`src/rtl/cdb_arbiter_pkg.sv`:
```
`default_nettype none
// ============================================================================
// Module      : cdb_arbiter_pkg
// Description : Shared machine widths and the CDB entry record used by FUBs
//               and the CDB arbiter.
// Revision    : 1.0 - initial release
// ============================================================================
package cdb_arbiter_pkg;

    localparam int C_NUM_FU   = 4;
    localparam int C_NUM_CDB  = 2;
    localparam int C_DATA_W   = 32;
    localparam int C_PREG_W   = 6;
    localparam int C_BMASK_W  = 4;
    localparam int C_BSPTR_W  = $clog2(C_BMASK_W);

    typedef logic [C_DATA_W-1:0]  data_t;
    typedef logic [C_PREG_W-1:0]  preg_t;
    typedef logic [C_BMASK_W-1:0] bmask_t;
    typedef logic [C_BSPTR_W-1:0] bsptr_t;

    typedef struct packed {
        logic   valid;
        data_t  result;
        preg_t  tag_dest;
        bmask_t bmask;
    } cdb_entry_t;

endpackage
`default_nettype wire

```
`src/rtl/cdb_arbiter_if.sv`:
```
`default_nettype none
// ============================================================================
// Module      : cdb_arbiter_if
// Description : FUB head requests, branch resolution and CDB broadcast lanes.
// Revision    : 1.0 - initial release
// ============================================================================
interface cdb_arbiter_if #(
    parameter int NUM_FU  = cdb_arbiter_pkg::C_NUM_FU,
    parameter int NUM_CDB = cdb_arbiter_pkg::C_NUM_CDB
) ();
    import cdb_arbiter_pkg::*;

    logic   [NUM_FU-1:0]            fub_valid;
    data_t  [NUM_FU-1:0]            fub_result;
    preg_t  [NUM_FU-1:0]            fub_tagDest;
    bmask_t [NUM_FU-1:0]            fub_bmask;
    logic                           br_branch_resolved;
    logic                           br_pred_wrong;
    bsptr_t                         br_bs_ptr;
    logic   [NUM_FU-1:0]            cdb_stall;
    logic   [NUM_CDB-1:0]           cdb_valid;
    data_t  [NUM_CDB-1:0]           cdb_result;
    preg_t  [NUM_CDB-1:0]           cdb_tag;
    bmask_t [NUM_CDB-1:0]           cdb_bmask;

    // master: the arbiter; slave: the FUBs / branch unit / CDB consumers
    modport master (
        input  fub_valid, fub_result, fub_tagDest, fub_bmask,
        input  br_branch_resolved, br_pred_wrong, br_bs_ptr,
        output cdb_stall, cdb_valid, cdb_result, cdb_tag, cdb_bmask
    );

    modport slave (
        output fub_valid, fub_result, fub_tagDest, fub_bmask,
        output br_branch_resolved, br_pred_wrong, br_bs_ptr,
        input  cdb_stall, cdb_valid, cdb_result, cdb_tag, cdb_bmask
    );

endinterface
`default_nettype wire

```
`src/rtl/cdb_arbiter_rr_picker.sv`:
```
`default_nettype none
// ============================================================================
// Module      : cdb_arbiter_rr_picker
// Description : Grants up to NUM_CDB requesters scanning round-robin from a
//               start index; k-th grant in scan order drives lane k.
// Revision    : 1.0 - initial release
// ============================================================================
module cdb_arbiter_rr_picker #(
    parameter  int NUM_FU  = 4,
    parameter  int NUM_CDB = 2,
    localparam int FU_W    = $clog2(NUM_FU)
) (
    input  wire logic [NUM_FU-1:0]               i_req,
    input  wire logic [FU_W-1:0]                 i_start,
    output logic      [NUM_FU-1:0]               o_grant,
    output logic      [NUM_CDB-1:0][NUM_FU-1:0]  o_sel,
    output logic      [FU_W-1:0]                 o_last,
    output logic                                 o_any
);

    int w_idx;
    int w_cnt;

    always_comb begin
        o_grant = '0;
        o_sel   = '0;
        o_last  = '0;
        w_idx   = 0;
        w_cnt   = 0;
        for (int k = 0; k < NUM_FU; k++) begin
            w_idx = int'(i_start) + k;
            if (w_idx >= NUM_FU) begin
                w_idx = w_idx - NUM_FU;
            end
            if (i_req[w_idx] && (w_cnt < NUM_CDB)) begin
                o_grant[w_idx]      = 1'b1;
                o_sel[w_cnt][w_idx] = 1'b1;
                o_last              = FU_W'(w_idx);
                w_cnt               = w_cnt + 1;
            end
        end
    end

    assign o_any = |o_grant;

endmodule
`default_nettype wire

```
`src/rtl/cdb_arbiter.sv`:
```
`default_nettype none
// ============================================================================
// Module      : cdb_arbiter
// Description : Round-robin arbitration of FUB heads onto the CDB lanes with
//               mispredict squash and resolved-branch bmask clearing.
// Revision    : 1.0 - initial release
// ============================================================================
module cdb_arbiter
    import cdb_arbiter_pkg::*;
#(
    parameter  int NUM_FU  = C_NUM_FU,
    parameter  int NUM_CDB = C_NUM_CDB,
    localparam int FU_W    = $clog2(NUM_FU)
) (
    input  wire logic   clk,
    input  wire logic   reset,
    cdb_arbiter_if.master bus
);

    logic [NUM_FU-1:0]              w_kill;
    logic [NUM_FU-1:0]              w_req;
    logic [NUM_FU-1:0]              w_grant;
    logic [NUM_CDB-1:0][NUM_FU-1:0] w_sel;
    logic [FU_W-1:0]                w_last;
    logic                           w_any;
    bmask_t                         w_clr;
    cdb_entry_t                     w_pick [NUM_CDB];
    cdb_entry_t                     r_lane [NUM_CDB];
    logic [FU_W-1:0]                r_rr;

    always_comb begin
        w_clr = '0;
        if (bus.br_branch_resolved && !bus.br_pred_wrong) begin
            w_clr[bus.br_bs_ptr] = 1'b1;
        end
    end

    always_comb begin
        w_kill = '0;
        for (int i = 0; i < NUM_FU; i++) begin
            w_kill[i] = bus.br_branch_resolved & bus.br_pred_wrong
                      & bus.fub_bmask[i][bus.br_bs_ptr];
        end
    end

    assign w_req         = bus.fub_valid & ~w_kill;
    // killed heads are dropped by the FUB itself, so they never stall
    assign bus.cdb_stall = w_req & ~w_grant;

    cdb_arbiter_rr_picker #(
        .NUM_FU  (NUM_FU),
        .NUM_CDB (NUM_CDB)
    ) u_picker (
        .i_req   (w_req),
        .i_start (r_rr),
        .o_grant (w_grant),
        .o_sel   (w_sel),
        .o_last  (w_last),
        .o_any   (w_any)
    );

    always_comb begin
        for (int k = 0; k < NUM_CDB; k++) begin
            w_pick[k] = '0;
            for (int i = 0; i < NUM_FU; i++) begin
                if (w_sel[k][i]) begin
                    w_pick[k].valid    = 1'b1;
                    w_pick[k].result   = bus.fub_result[i];
                    w_pick[k].tag_dest = bus.fub_tagDest[i];
                    w_pick[k].bmask    = bus.fub_bmask[i] & ~w_clr;
                end
            end
        end
    end

    always_ff @(posedge clk or negedge reset) begin
        if (!reset) begin
            for (int k = 0; k < NUM_CDB; k++) begin
                r_lane[k] <= '0;
            end
            r_rr <= '0;
        end else begin
            for (int k = 0; k < NUM_CDB; k++) begin
                if (w_pick[k].valid) begin
                    r_lane[k] <= w_pick[k];
                end else begin
                    r_lane[k].valid <= 1'b0;
                    r_lane[k].bmask <= r_lane[k].bmask & ~w_clr;
                end
            end
            if (w_any) begin
                r_rr <= (w_last == FU_W'(NUM_FU - 1)) ? '0 : w_last + 1'b1;
            end
        end
    end

    generate
        for (genvar k = 0; k < NUM_CDB; k++) begin : g_lane
            assign bus.cdb_valid[k]  = r_lane[k].valid;
            assign bus.cdb_result[k] = r_lane[k].result;
            assign bus.cdb_tag[k]    = r_lane[k].tag_dest;
            assign bus.cdb_bmask[k]  = r_lane[k].bmask;
        end
    endgenerate

endmodule
`default_nettype wire

```
`src/flat_wrapper.sv`:
```
// flat-port wrapper written by rule: the top's interface ports become plain ports
module cdb_arbiter_flat import cdb_arbiter_pkg::*;
#(
    parameter  int NUM_FU  = C_NUM_FU,
    parameter  int NUM_CDB = C_NUM_CDB,
    localparam int FU_W    = $clog2(NUM_FU)
)
  (clk, reset, bus_fub_valid, bus_fub_result, bus_fub_tagDest, bus_fub_bmask, bus_br_branch_resolved, bus_br_pred_wrong, bus_br_bs_ptr, bus_cdb_stall, bus_cdb_valid, bus_cdb_result, bus_cdb_tag, bus_cdb_bmask);
  cdb_arbiter_if #(.NUM_FU(NUM_FU), .NUM_CDB(NUM_CDB)) bus_i ();
  input  wire logic clk;
  input  wire logic reset;
  input wire logic [$bits(bus_i.fub_valid)-1:0] bus_fub_valid;
  input wire logic [$bits(bus_i.fub_result)-1:0] bus_fub_result;
  input wire logic [$bits(bus_i.fub_tagDest)-1:0] bus_fub_tagDest;
  input wire logic [$bits(bus_i.fub_bmask)-1:0] bus_fub_bmask;
  input wire logic [$bits(bus_i.br_branch_resolved)-1:0] bus_br_branch_resolved;
  input wire logic [$bits(bus_i.br_pred_wrong)-1:0] bus_br_pred_wrong;
  input wire logic [$bits(bus_i.br_bs_ptr)-1:0] bus_br_bs_ptr;
  output wire logic [$bits(bus_i.cdb_stall)-1:0] bus_cdb_stall;
  output wire logic [$bits(bus_i.cdb_valid)-1:0] bus_cdb_valid;
  output wire logic [$bits(bus_i.cdb_result)-1:0] bus_cdb_result;
  output wire logic [$bits(bus_i.cdb_tag)-1:0] bus_cdb_tag;
  output wire logic [$bits(bus_i.cdb_bmask)-1:0] bus_cdb_bmask;
  assign bus_i.fub_valid = bus_fub_valid;
  assign bus_i.fub_result = bus_fub_result;
  assign bus_i.fub_tagDest = bus_fub_tagDest;
  assign bus_i.fub_bmask = bus_fub_bmask;
  assign bus_i.br_branch_resolved = bus_br_branch_resolved;
  assign bus_i.br_pred_wrong = bus_br_pred_wrong;
  assign bus_i.br_bs_ptr = bus_br_bs_ptr;
  assign bus_cdb_stall = bus_i.cdb_stall;
  assign bus_cdb_valid = bus_i.cdb_valid;
  assign bus_cdb_result = bus_i.cdb_result;
  assign bus_cdb_tag = bus_i.cdb_tag;
  assign bus_cdb_bmask = bus_i.cdb_bmask;
  cdb_arbiter #(.NUM_FU(NUM_FU), .NUM_CDB(NUM_CDB)) u_core (.clk(clk), .reset(reset), .bus(bus_i));
endmodule
```
`config.mk`:
```
export PLATFORM = ihp-sg13g2
export DESIGN_NAME = cdb_arbiter_flat
export DESIGN_NICKNAME = d
export VERILOG_FILES = /design/src/rtl/cdb_arbiter_pkg.sv /design/src/rtl/cdb_arbiter_if.sv /design/src/rtl/cdb_arbiter_rr_picker.sv /design/src/rtl/cdb_arbiter.sv /design/src/flat_wrapper.sv
export SDC_FILE = /design/constraint.sdc
export NUM_CORES = 1
export LEC_CHECK = 0
export BUFFER_PORTS_ARGS = -buffer_cell sg13g2_buf_2
export CORE_MARGIN = 20
export CORE_UTILIZATION = 47
export DETAILED_ROUTE_END_ITERATION = 10
export GPL_ROUTABILITY_DRIVEN = 0
export PLACE_DENSITY = 0.8
export SETUP_SLACK_MARGIN = 0.15
export SLEW_MARGIN = 20
export SYNTH_ARGS = -nofsm -noshare
export SYNTH_HDL_FRONTEND = slang
export SYNTH_SLANG_ARGS = --single-unit
```
`constraint.sdc`:
```
create_clock -name clk -period 1.4 [get_ports clk]
set_input_delay 0.14 -clock clk [delete_from_list [all_inputs] [get_ports clk]]
set_output_delay 0.14 -clock clk [all_outputs]
set_load 0.1 [all_outputs]
```
==> impl_metrics.ini, run 1 <==
[outcome]
status = finished, violations left
violations = fanout limit, setup timing

[placed_design]
post-place-cells = 1106
port_buffers = 267
detailed_place.area_sq_um = 15000
pre_cts_slack_ns = -0.339
hpwl_um = 29900

[cts]
path_clk_slew_ns = 0.03
cts_num_sinks = 88
cts_buffers = 17
holdBufCountCts = 0
insertion_delay_ns = 0.30
cts_root_buf = buf_8
cts_max_level = 4
cts_tree = built
cts_buffer_depth = 2

[timing]
tightest_slew_ns = 0.255
timing.final.setup_violations = 85
fin_skew_ns = 0.00306
drv_fanout = 1
setup_ws_ns = -0.166
fmax_ghz = 0.639
period_share_pct = 112
rsz0062_at_grt = true
report.final.slew_viol_count = 0
tns_ns = -6.72
period_needed_ns = 1.57
hold_viol = 0
relSlewSlack_pct = 89.8

[setup_path]
r2r-end = u_core.bus.cdb_result[36]
rr_worst_depth = 9
critPathLaunchType = input port
path_class = in -> reg
reg2reg_from = u_core.r_rr[1]
reg2reg_slack_ns = -0.03
crit_start = bus_br_bs_ptr[0]
critPathCaptureType = register
critPathMaxFanout = 8
required_ns = 1.56
worstPathArrival_ns = 1.72

[final_layout]
seq_area_sq_um = 4310
nets = 1356
final_util_pct = 76.0
postLayoutCellArea_sq_um = 17700
fin_cells = 1184
multi_input_area_sq_um = 5410
syn_to_final_growth_pct = 58.0
drive_gt1_share_pct = 42.1
nFillCells = 876
antenna_cells = 0

[route]
dr_total_vias = 8391
routed_wl_um = 42900
drcViolationCount = 0
drtAntennaViolNets = 0
wl_per_cell_um = 36.2
first_pass_iters = 5
viasPerCell = 7.09
dr.first_iter.drc_count = 900

[global_route]
grt_max_degree = 17
track_usage_pct = 14.1
grt_pass1_wl_um = 59200
antenna_found_initial = 0
grt_pass1_vias = 7778
globalRouteOverflowTotal = 0

[hold_path]
min_from = bus_fub_result[28]
min_to = u_core.bus.cdb_result[28]
hold_depth = 3
min_path_type = in -> reg

[die]
n_tap_cell = 0
die_area_sq_um = 37700
num_rows = 40
die_h_um = 194
die_x_um = 194
io_pins = 268
core_area_sq_um = 23200
start_util_pct = 48.1

[power_and_ir_drop]
p_leak_uw = 0.570
peakVddDrop_mv = 30.5
p_per_area_nw_per_um2 = 812

[synth]
ys_warn_count = 1
synth_area_sq_um = 11200
syn_area_per_cell_sq_um = 15.8
yosysUniqueCellTypes = 34
syn_nets = 887
synth-seq-cells = 88
ys_seq_area_share_pct = 38.6
postSynthCellCount = 709

[job]
maxCapViolCount = 0
-- layout make-up --
cell class	count	share of cell area, %
Inverter	87	2.69
Timing Repair Buffer	529	37.8
Clock inverter	8	0.247
Multi-Input combinational cell	455	30.6
Sequential cell	88	24.4
Clock buffer	17	4.24
-- cell usage after synthesis --
library cell,count,area (sq um)
a21oi_1,51,463
buf_8,21,495
mux2_2,1,20.0
and3_1,4,50.8
and3_2,1,12.7
nand2_2,2,21.8
mux2_1,9,163
a22oi_1,132,1430
buf_2,15,136
a21oi_2,2,29.0
nor3_2,1,16.3
nand2b_2,2,29.0
dfrbpq_1,88,4310
a221oi_1,88,1280
buf_1,8,58.1
and2_2,1,10.9
nand3_1,9,81.6
nor3_1,7,63.5
o21ai_1,18,163
buf_16,2,90.7
nand4_1,1,10.9
a21o_1,41,521
or2_1,1,9.07
nand2b_1,3,27.2
xnor2_1,2,29.0
nor2_1,14,102
nor4_1,1,10.9
nand2_1,14,102
and2_1,43,390
inv_1,87,474
nand3b_1,1,12.7
nor2_2,2,21.8
and4_1,4,58.1
buf_4,33,479
-- timing repair --
action / CTS / global route
setup endpoints to repair: 88 / 89
pin swaps: 103 / 105
gates resized for setup: 126 / 45
setup buffers: 32 / 21
-- how the worst max path moves through the flow --
| stage | slack (ns) | cells after the start | to |
|---|---|---|---|
| 6_report | -0.17 | 12 | u_core.bus.cdb_result[46] |
| 4_1_cts | 0.03 | 12 | u_core.bus.cdb_result[15] |
| 3_5_place_dp | -0.34 | 11 | u_core.bus.cdb_bmask[2] |
| 3_3_place_gp | -0.31 | 13 | u_core.bus.cdb_bmask[5] |
| 2_1_floorplan | -0.01 | 9 | bus_cdb_stall[3] |
| 5_1_grt | -0.21 | 12 | u_core.bus.cdb_tag[9] |
-- state kept, by name, summed over array words and instances (netlist names) --
name and flops:
u_core.bus.cdb_result 64, u_core.bus.cdb_tag 12, u_core.bus.cdb_bmask 8, u_core.bus.cdb_valid 2, u_core.r_rr 2
-- worst max-delay path: stages --
cell and delay, ns:
buf_16 0.06, nand3b_1 0.20, nand2b_1 0.14, and3_2 0.15, buf_8 0.10, o21ai_1 0.14, a22oi_1 0.17, nor3_2 0.18
buf_8 0.14, buf_8 0.09, a221oi_1 0.09, a22oi_1 0.12
-- routing by layer --
layer	GRT usage, %	wire, um	vias to the layer above
Metal1	-	-	3717
Metal2	36.8	20700	3905
Metal3	20.0	17200	750
Metal4	1.46	4850	19
Metal5	0	148	-
-- kinds of logic after synthesis --
group / count (synthesis) / share of synthesized area (%)
AO/OA/AOI/OAI: 332 / 34.8
buffers and inverters: 166 / 15.5
AND/OR/NAND/NOR: 111 / 9.22
flip-flops: 88 / 38.6
multiplexers: 10 / 1.64
XOR/XNOR: 2 / 0.260
-- per-stage QoR --
step / hold slack, ns / total power (uW)
final: 0.0529 / 14300
after global routing: 0.0373 / 14800
after CTS: 0.0273 / 14000
after detailed placement: 0.289 / 10800
after global placement: 0.284 / 10700
after floorplan: 0.237 / 9220
-- cell usage in the layout, fill, tap and decap left out, types with 18 or more instances in the layout --
| cell | netlist | layout |
|---|---|---|
| a21oi_2 | 2 | 39 |
| buf_1 | 8 | 119 |
| dfrbpq_1 | 88 | 88 |
| buf_2 | 15 | 298 |
| and2_1 | 43 | 43 |
| a22oi_1 | 132 | 132 |
| inv_1 | 87 | 94 |
| buf_8 | 21 | 83 |
| a21o_1 | 41 | 40 |
| a221oi_1 | 88 | 88 |
| buf_16 | 2 | 40 |
| o21ai_1 | 18 | 18 |
-- report_power, final --
group          total, uW  switching [uW]  internal (uW)
combinational       7030            4710           2310
sequential          4740             300           4440
clock               2580             853           1730
total              14300            5870           8480
No activity file was read; power rests on OpenSTA's default activity.
==> run 2, diff against run 1 <==
--- a/config.mk
+++ b/config.mk
@@ -12,6 +12,7 @@
 export GPL_ROUTABILITY_DRIVEN = 0
 export PLACE_DENSITY = 0.8
 export SETUP_SLACK_MARGIN = 0.15
+export SKIP_CTS_REPAIR_TIMING = 1
 export SLEW_MARGIN = 20
 export SYNTH_ARGS = -nofsm -noshare
 export SYNTH_HDL_FRONTEND = slang
==> impl_metrics.ini, run 2 (same netlist as run 1, synthesis figures left out) <==
[cts]
path_clk_slew_ns = 0.03
cts_buffers = 17
cts_tree = built
insertion_delay_ns = 0.30
cts_max_level = 4
cts_buffer_depth = 2
cts_num_sinks = 88
cts_root_buf = buf_8

[global_route]
metal3_usage_pct = 18.9
top_usage_layer = Metal2
grt_pass1_wl_um = 53400
grt_pass1_vias = 7396
grt_util_metal2_pct = 32.3
antenna_found_initial = 0
globalRouteOverflowTotal = 0
track_usage_pct = 12.6
grtUsagemetal4_pct = 0.467
grt_max_degree = 17

[timing]
report.final.slew_viol_count = 0
hold_viol = 0
timing.hold.ws_ns = 0.0519
fmax_ghz = 0.689
period_share_pct = 104
timing.final.setup_violations = 21
tns_ns = -0.372
period_needed_ns = 1.45
tightest_slew_ns = 0.253
rsz0062_at_grt = true
relSlewSlack_pct = 89.9
drv_fanout = 1
fin_skew_ns = 0.00405
setup_ws_ns = -0.0510

[outcome]
violations = fanout limit, setup timing
status = finished, violations left

[power_and_ir_drop]
p_sw_share_pct = 40.8
seqPwrFrac_pct = 33.8
p_leak_uw = 0.577
peakVddDrop_mv = 32.3
p_per_area_nw_per_um2 = 824
netSwitchingPower_uw = 5710
combinationalPowerShare_pct = 47.8
internal_power_uw = 8280
clockPowerShare_pct = 18.4

[setup_path]
required_ns = 1.56
critPathMaxFanout = 8
worstPathArrival_ns = 1.61
worstPathCellList = buf_16 > nand3b_1 > nand2b_2 > buf_1 > and3_2 > o21ai_1 > a22oi_1 > a21oi_2 > buf_8 > buf_16 > a22oi_1 > a22oi_1
slowest_stage = nand3b_1
path_buf_inv = 4
crit_start = bus_br_bs_ptr[0]
cpPeakStageDelay_ns = 0.18
reg2reg_from = u_core.r_rr[1]
path_common_cell = a22oi_1
critPathCaptureType = register
critical-path-top-delay-family = compound AO/OA/AOI/OAI gates
path_class = in -> reg
critPathLaunchType = input port

[placed_design]
port_buffers = 267
hpwl_um = 29900

[route]
wl_per_cell_um = 34.1
drtAntennaViolNets = 0
viasPerCell = 6.85
drcViolationCount = 0
first_pass_iters = 4
dr.first_iter.drc_count = 840
dr_total_vias = 7962
routed_wl_um = 39600

[job]
maxCapViolCount = 0

[die]
num_rows = 40
io_pins = 268
start_util_pct = 48.1
die_x_um = 194
core_area_sq_um = 23200
n_tap_cell = 0
die_area_sq_um = 37700
die_h_um = 194

[final_layout]
nets = 1334
drive_gt1_share_pct = 40.4
final_common_cell = buf_2
largest_register_ffs = 64
final_cell_mix = 301 x buf_2, 132 x a22oi_1, 109 x buf_1, 93 x inv_1
syn_to_final_growth_pct = 51.8
antenna_cells = 0

[hold_path]
min_from = bus_fub_result[8]
min_path_type = in -> reg
==> run 2: path summary, 6_finish.rpt <==
path                                                  end  slack [ns]  depth (start not counted)
worst max-delay path            u_core.bus.cdb_result[46]       -0.05                         12
worst min-delay path             u_core.bus.cdb_result[8]        0.05                          3
worst max register to register  u_core.bus.cdb_result[46]       -0.01                          9
worst min register to register   u_core.bus.cdb_result[1]        0.30                          2
max in group asynchronous         u_core.bus.cdb_valid[1]        0.73                          4
min in group asynchronous       u_core.bus.cdb_result[51]        0.22                          2
==> run 2: layout make-up <==
class / count / area (sq um)
inverter: 87 / 477
timing repair buffer: 507 / 6070
clock buffer: 17 / 749
multi-input combinational: 455 / 5310
clock inverter: 8 / 43.5
sequential: 88 / 4310
fill: 1008 / 6260
==> run 2: metal layers <==
layer   routed length (um)  vias to the layer above  share of wire, %
Metal3               16300                      546                41
Metal1                   -                     3670                 -
Metal2               20000                     3740                50
Metal5                  22                        -             0.056
Metal4                3300                        6               8.3
==> run 2: power by group through the flow <==
stage          Clock, uW  Sequential (uW)  Combinational (uW)
5_1_grt             2690             4780                6960
2_1_floorplan          0             7340                1880
6_report            2570             4720                6690
3_5_place_dp           0             4730                6110
4_1_cts             2580             4710                6150
3_3_place_gp           0             4710                6040
==> run 2: worst reg2reg max path: stages (launching register included) <==
cell	delay (ns)
dfrbpq_1	0.19
buf_2	0.13
buf_2	0.14
o21ai_1	0.09
a22oi_1	0.12
a21oi_2	0.13
buf_8	0.14
buf_16	0.09
a22oi_1	0.12
a22oi_1	0.11
==> run 2: through the flow <==
stage / instances / power [uW] / utilization, % / worst slack [ns] / cell area, sq um
after detailed placement: 1106 / 10800 / 64.6 / -0.339 / 15000
after CTS: 1131 / 13400 / 68.0 / -0.185 / 15800
after floorplan: 709 / 9220 / - / -0.0148 / 11500
after global routing: 1162 / 14400 / 73.0 / -0.130 / 17000
final: 1162 / 14000 / 73.0 / -0.0510 / 17000
after global placement: 1105 / 10700 / 64.5 / -0.309 / 15000
==> run 3, diff against run 2 <==
--- a/config.mk
+++ b/config.mk
@@ -11,8 +11,9 @@
 export DETAILED_ROUTE_END_ITERATION = 10
 export GPL_ROUTABILITY_DRIVEN = 0
 export PLACE_DENSITY = 0.8
-export SETUP_SLACK_MARGIN = 0.15
+export SETUP_SLACK_MARGIN = 0.2
 export SKIP_CTS_REPAIR_TIMING = 1
+export SKIP_LAST_GASP = 1
 export SLEW_MARGIN = 20
 export SYNTH_ARGS = -nofsm -noshare
 export SYNTH_HDL_FRONTEND = slang
==> impl_metrics.ini, run 3 (same netlist as run 1, synthesis figures left out) <==
[timing]
period_needed_ns = 1.47
fmax_ghz = 0.682
fin_skew_ns = 0.00685
drv_fanout = 1
relSlewSlack_pct = 89.5
timing.final.setup_violations = 38
rsz0062_at_grt = true
setup_ws_ns = -0.0664
tightest_slew_ns = 0.264
hold_viol = 0
report.final.slew_viol_count = 0
timing.hold.ws_ns = 0.0598
period_share_pct = 105
tns_ns = -0.682

[outcome]
status = finished, violations left
violations = fanout limit, setup timing

[setup_path]
reg2reg_from = u_core.r_rr[0]
crit_start = bus_br_bs_ptr[0]
rr_worst_depth = 9
slowest_stage = a221oi_1
crit_end = u_core.bus.cdb_result[5]
worstPathCellList = buf_16 > nand3b_1 > nand2b_2 > nand3_1 > buf_8 > buf_8 > o21ai_1 > a221oi_1 > buf_4 > buf_1 > buf_1 > a221oi_1 > a22oi_1
required_ns = 1.56
critPathCaptureType = register
critPathLaunchType = input port
r2r-end = u_core.bus.cdb_result[9]
cpPeakStageDelay_ns = 0.22
critical-path-top-delay-family = buffers and inverters
path_class = in -> reg
critPathMaxFanout = 8
worstPathArrival_ns = 1.63
reg2reg_slack_ns = 0.01
cp.depth = 13
path_buf_inv = 6

[final_layout]
seq_area_sq_um = 4310
syn_to_final_growth_pct = 50.0
antenna_cells = 0
final_common_cell = buf_2
nets = 1353
nFillCells = 1015
largest_register_ffs = 64
final_cell_mix = 295 x buf_2, 137 x buf_1, 132 x a22oi_1, 94 x inv_1
final_util_pct = 72.2
drive_gt1_share_pct = 37.8
fin_cells = 1181
multi_input_area_sq_um = 5250

[cts]
path_clk_slew_ns = 0.03
cts_root_buf = buf_8
cts_tree = built
insertion_delay_ns = 0.30
cts_num_sinks = 88
cts_buffer_depth = 2
cts_max_level = 4
cts_buffers = 17

[global_route]
grt_max_degree = 17
antenna_found_initial = 0
globalRouteOverflowTotal = 0
track_usage_pct = 12.4
grt_pass1_vias = 7477
grt_pass1_wl_um = 53300

[route]
routed_wl_um = 37500
drtAntennaViolNets = 0
first_pass_iters = 5
drcViolationCount = 0
wl_per_cell_um = 31.7
dr.first_iter.drc_count = 911
dr_total_vias = 7949
viasPerCell = 6.73

[die]
die_h_um = 194
start_util_pct = 48.1
io_pins = 268
num_rows = 40
core_area_sq_um = 23200
die_x_um = 194
n_tap_cell = 0
die_area_sq_um = 37700

[hold_path]
min_path_type = in -> reg

[power_and_ir_drop]
p_leak_uw = 0.580
peakVddDrop_mv = 8.92
p_per_area_nw_per_um2 = 822

[placed_design]
port_buffers = 267
post-place-cells = 1119
hpwl_um = 29300

[job]
maxCapViolCount = 0
[run 3: changes by cell type in the layout (fill, tap and decap cells not counted), moves of 5 or more]
cell     before  now
a21oi_1      28   39
a21oi_2      25   14
buf_1       109  137
buf_16       34   29
buf_2       301  295
buf_4        15   26
buf_8        65   56
[run 3: final cells by class]
type / count / area share [%]
inverter: 87 / 2.84
timing repair buffer: 526 / 35.4
clock buffer: 17 / 4.47
multi-input combinational: 455 / 31.3
sequential: 88 / 25.7
clock inverter: 8 / 0.260
[run 3: through the flow]
stage	power [uW]	area, sq um	worst slack, ns
2_1_floorplan	9220	11500	-0.0148
3_3_place_gp	10700	15000	-0.356
3_5_place_dp	10800	15000	-0.394
4_1_cts	13400	15800	-0.192
5_1_grt	14300	16800	-0.130
6_report	13800	16800	-0.0664
[run 3: layer usage]
metal   wire length, um  GRT usage (%)
Metal2            18400           31.7
Metal3            16100           19.0
Metal4             2880          0.215
Metal5               41              0
[run 3: how the worst min path moves through the flow]
stage	from	end	cells past startpoint	slack (ns)
2_1_floorplan	reset	u_core.bus.cdb_bmask[0]	0	0.24
3_3_place_gp	u_core.bus.cdb_result[51]	u_core.bus.cdb_result[51]	2	0.28
3_5_place_dp	u_core.bus.cdb_tag[6]	u_core.bus.cdb_tag[6]	2	0.29
4_1_cts	bus_fub_result[29]	u_core.bus.cdb_result[29]	3	0.03
5_1_grt	bus_fub_result[127]	u_core.bus.cdb_result[63]	3	0.04
6_report	bus_fub_result[127]	u_core.bus.cdb_result[63]	3	0.06
[run 3: worst reg2reg max path: stages (launching register included)]
cell and delay (ns):
dfrbpq_1 0.18, inv_1 0.11, buf_4 0.15, nor2_2 0.06
o21ai_1 0.11, a21oi_1 0.14, buf_8 0.13, buf_2 0.13
a221oi_1 0.19, a22oi_1 0.08
[run 3: report_power, final]
| group | internal, uW | switching [uW] |
|---|---|---|
| sequential | 4440 | 285 |
| combinational | 2030 | 4480 |
| clock | 1730 | 826 |
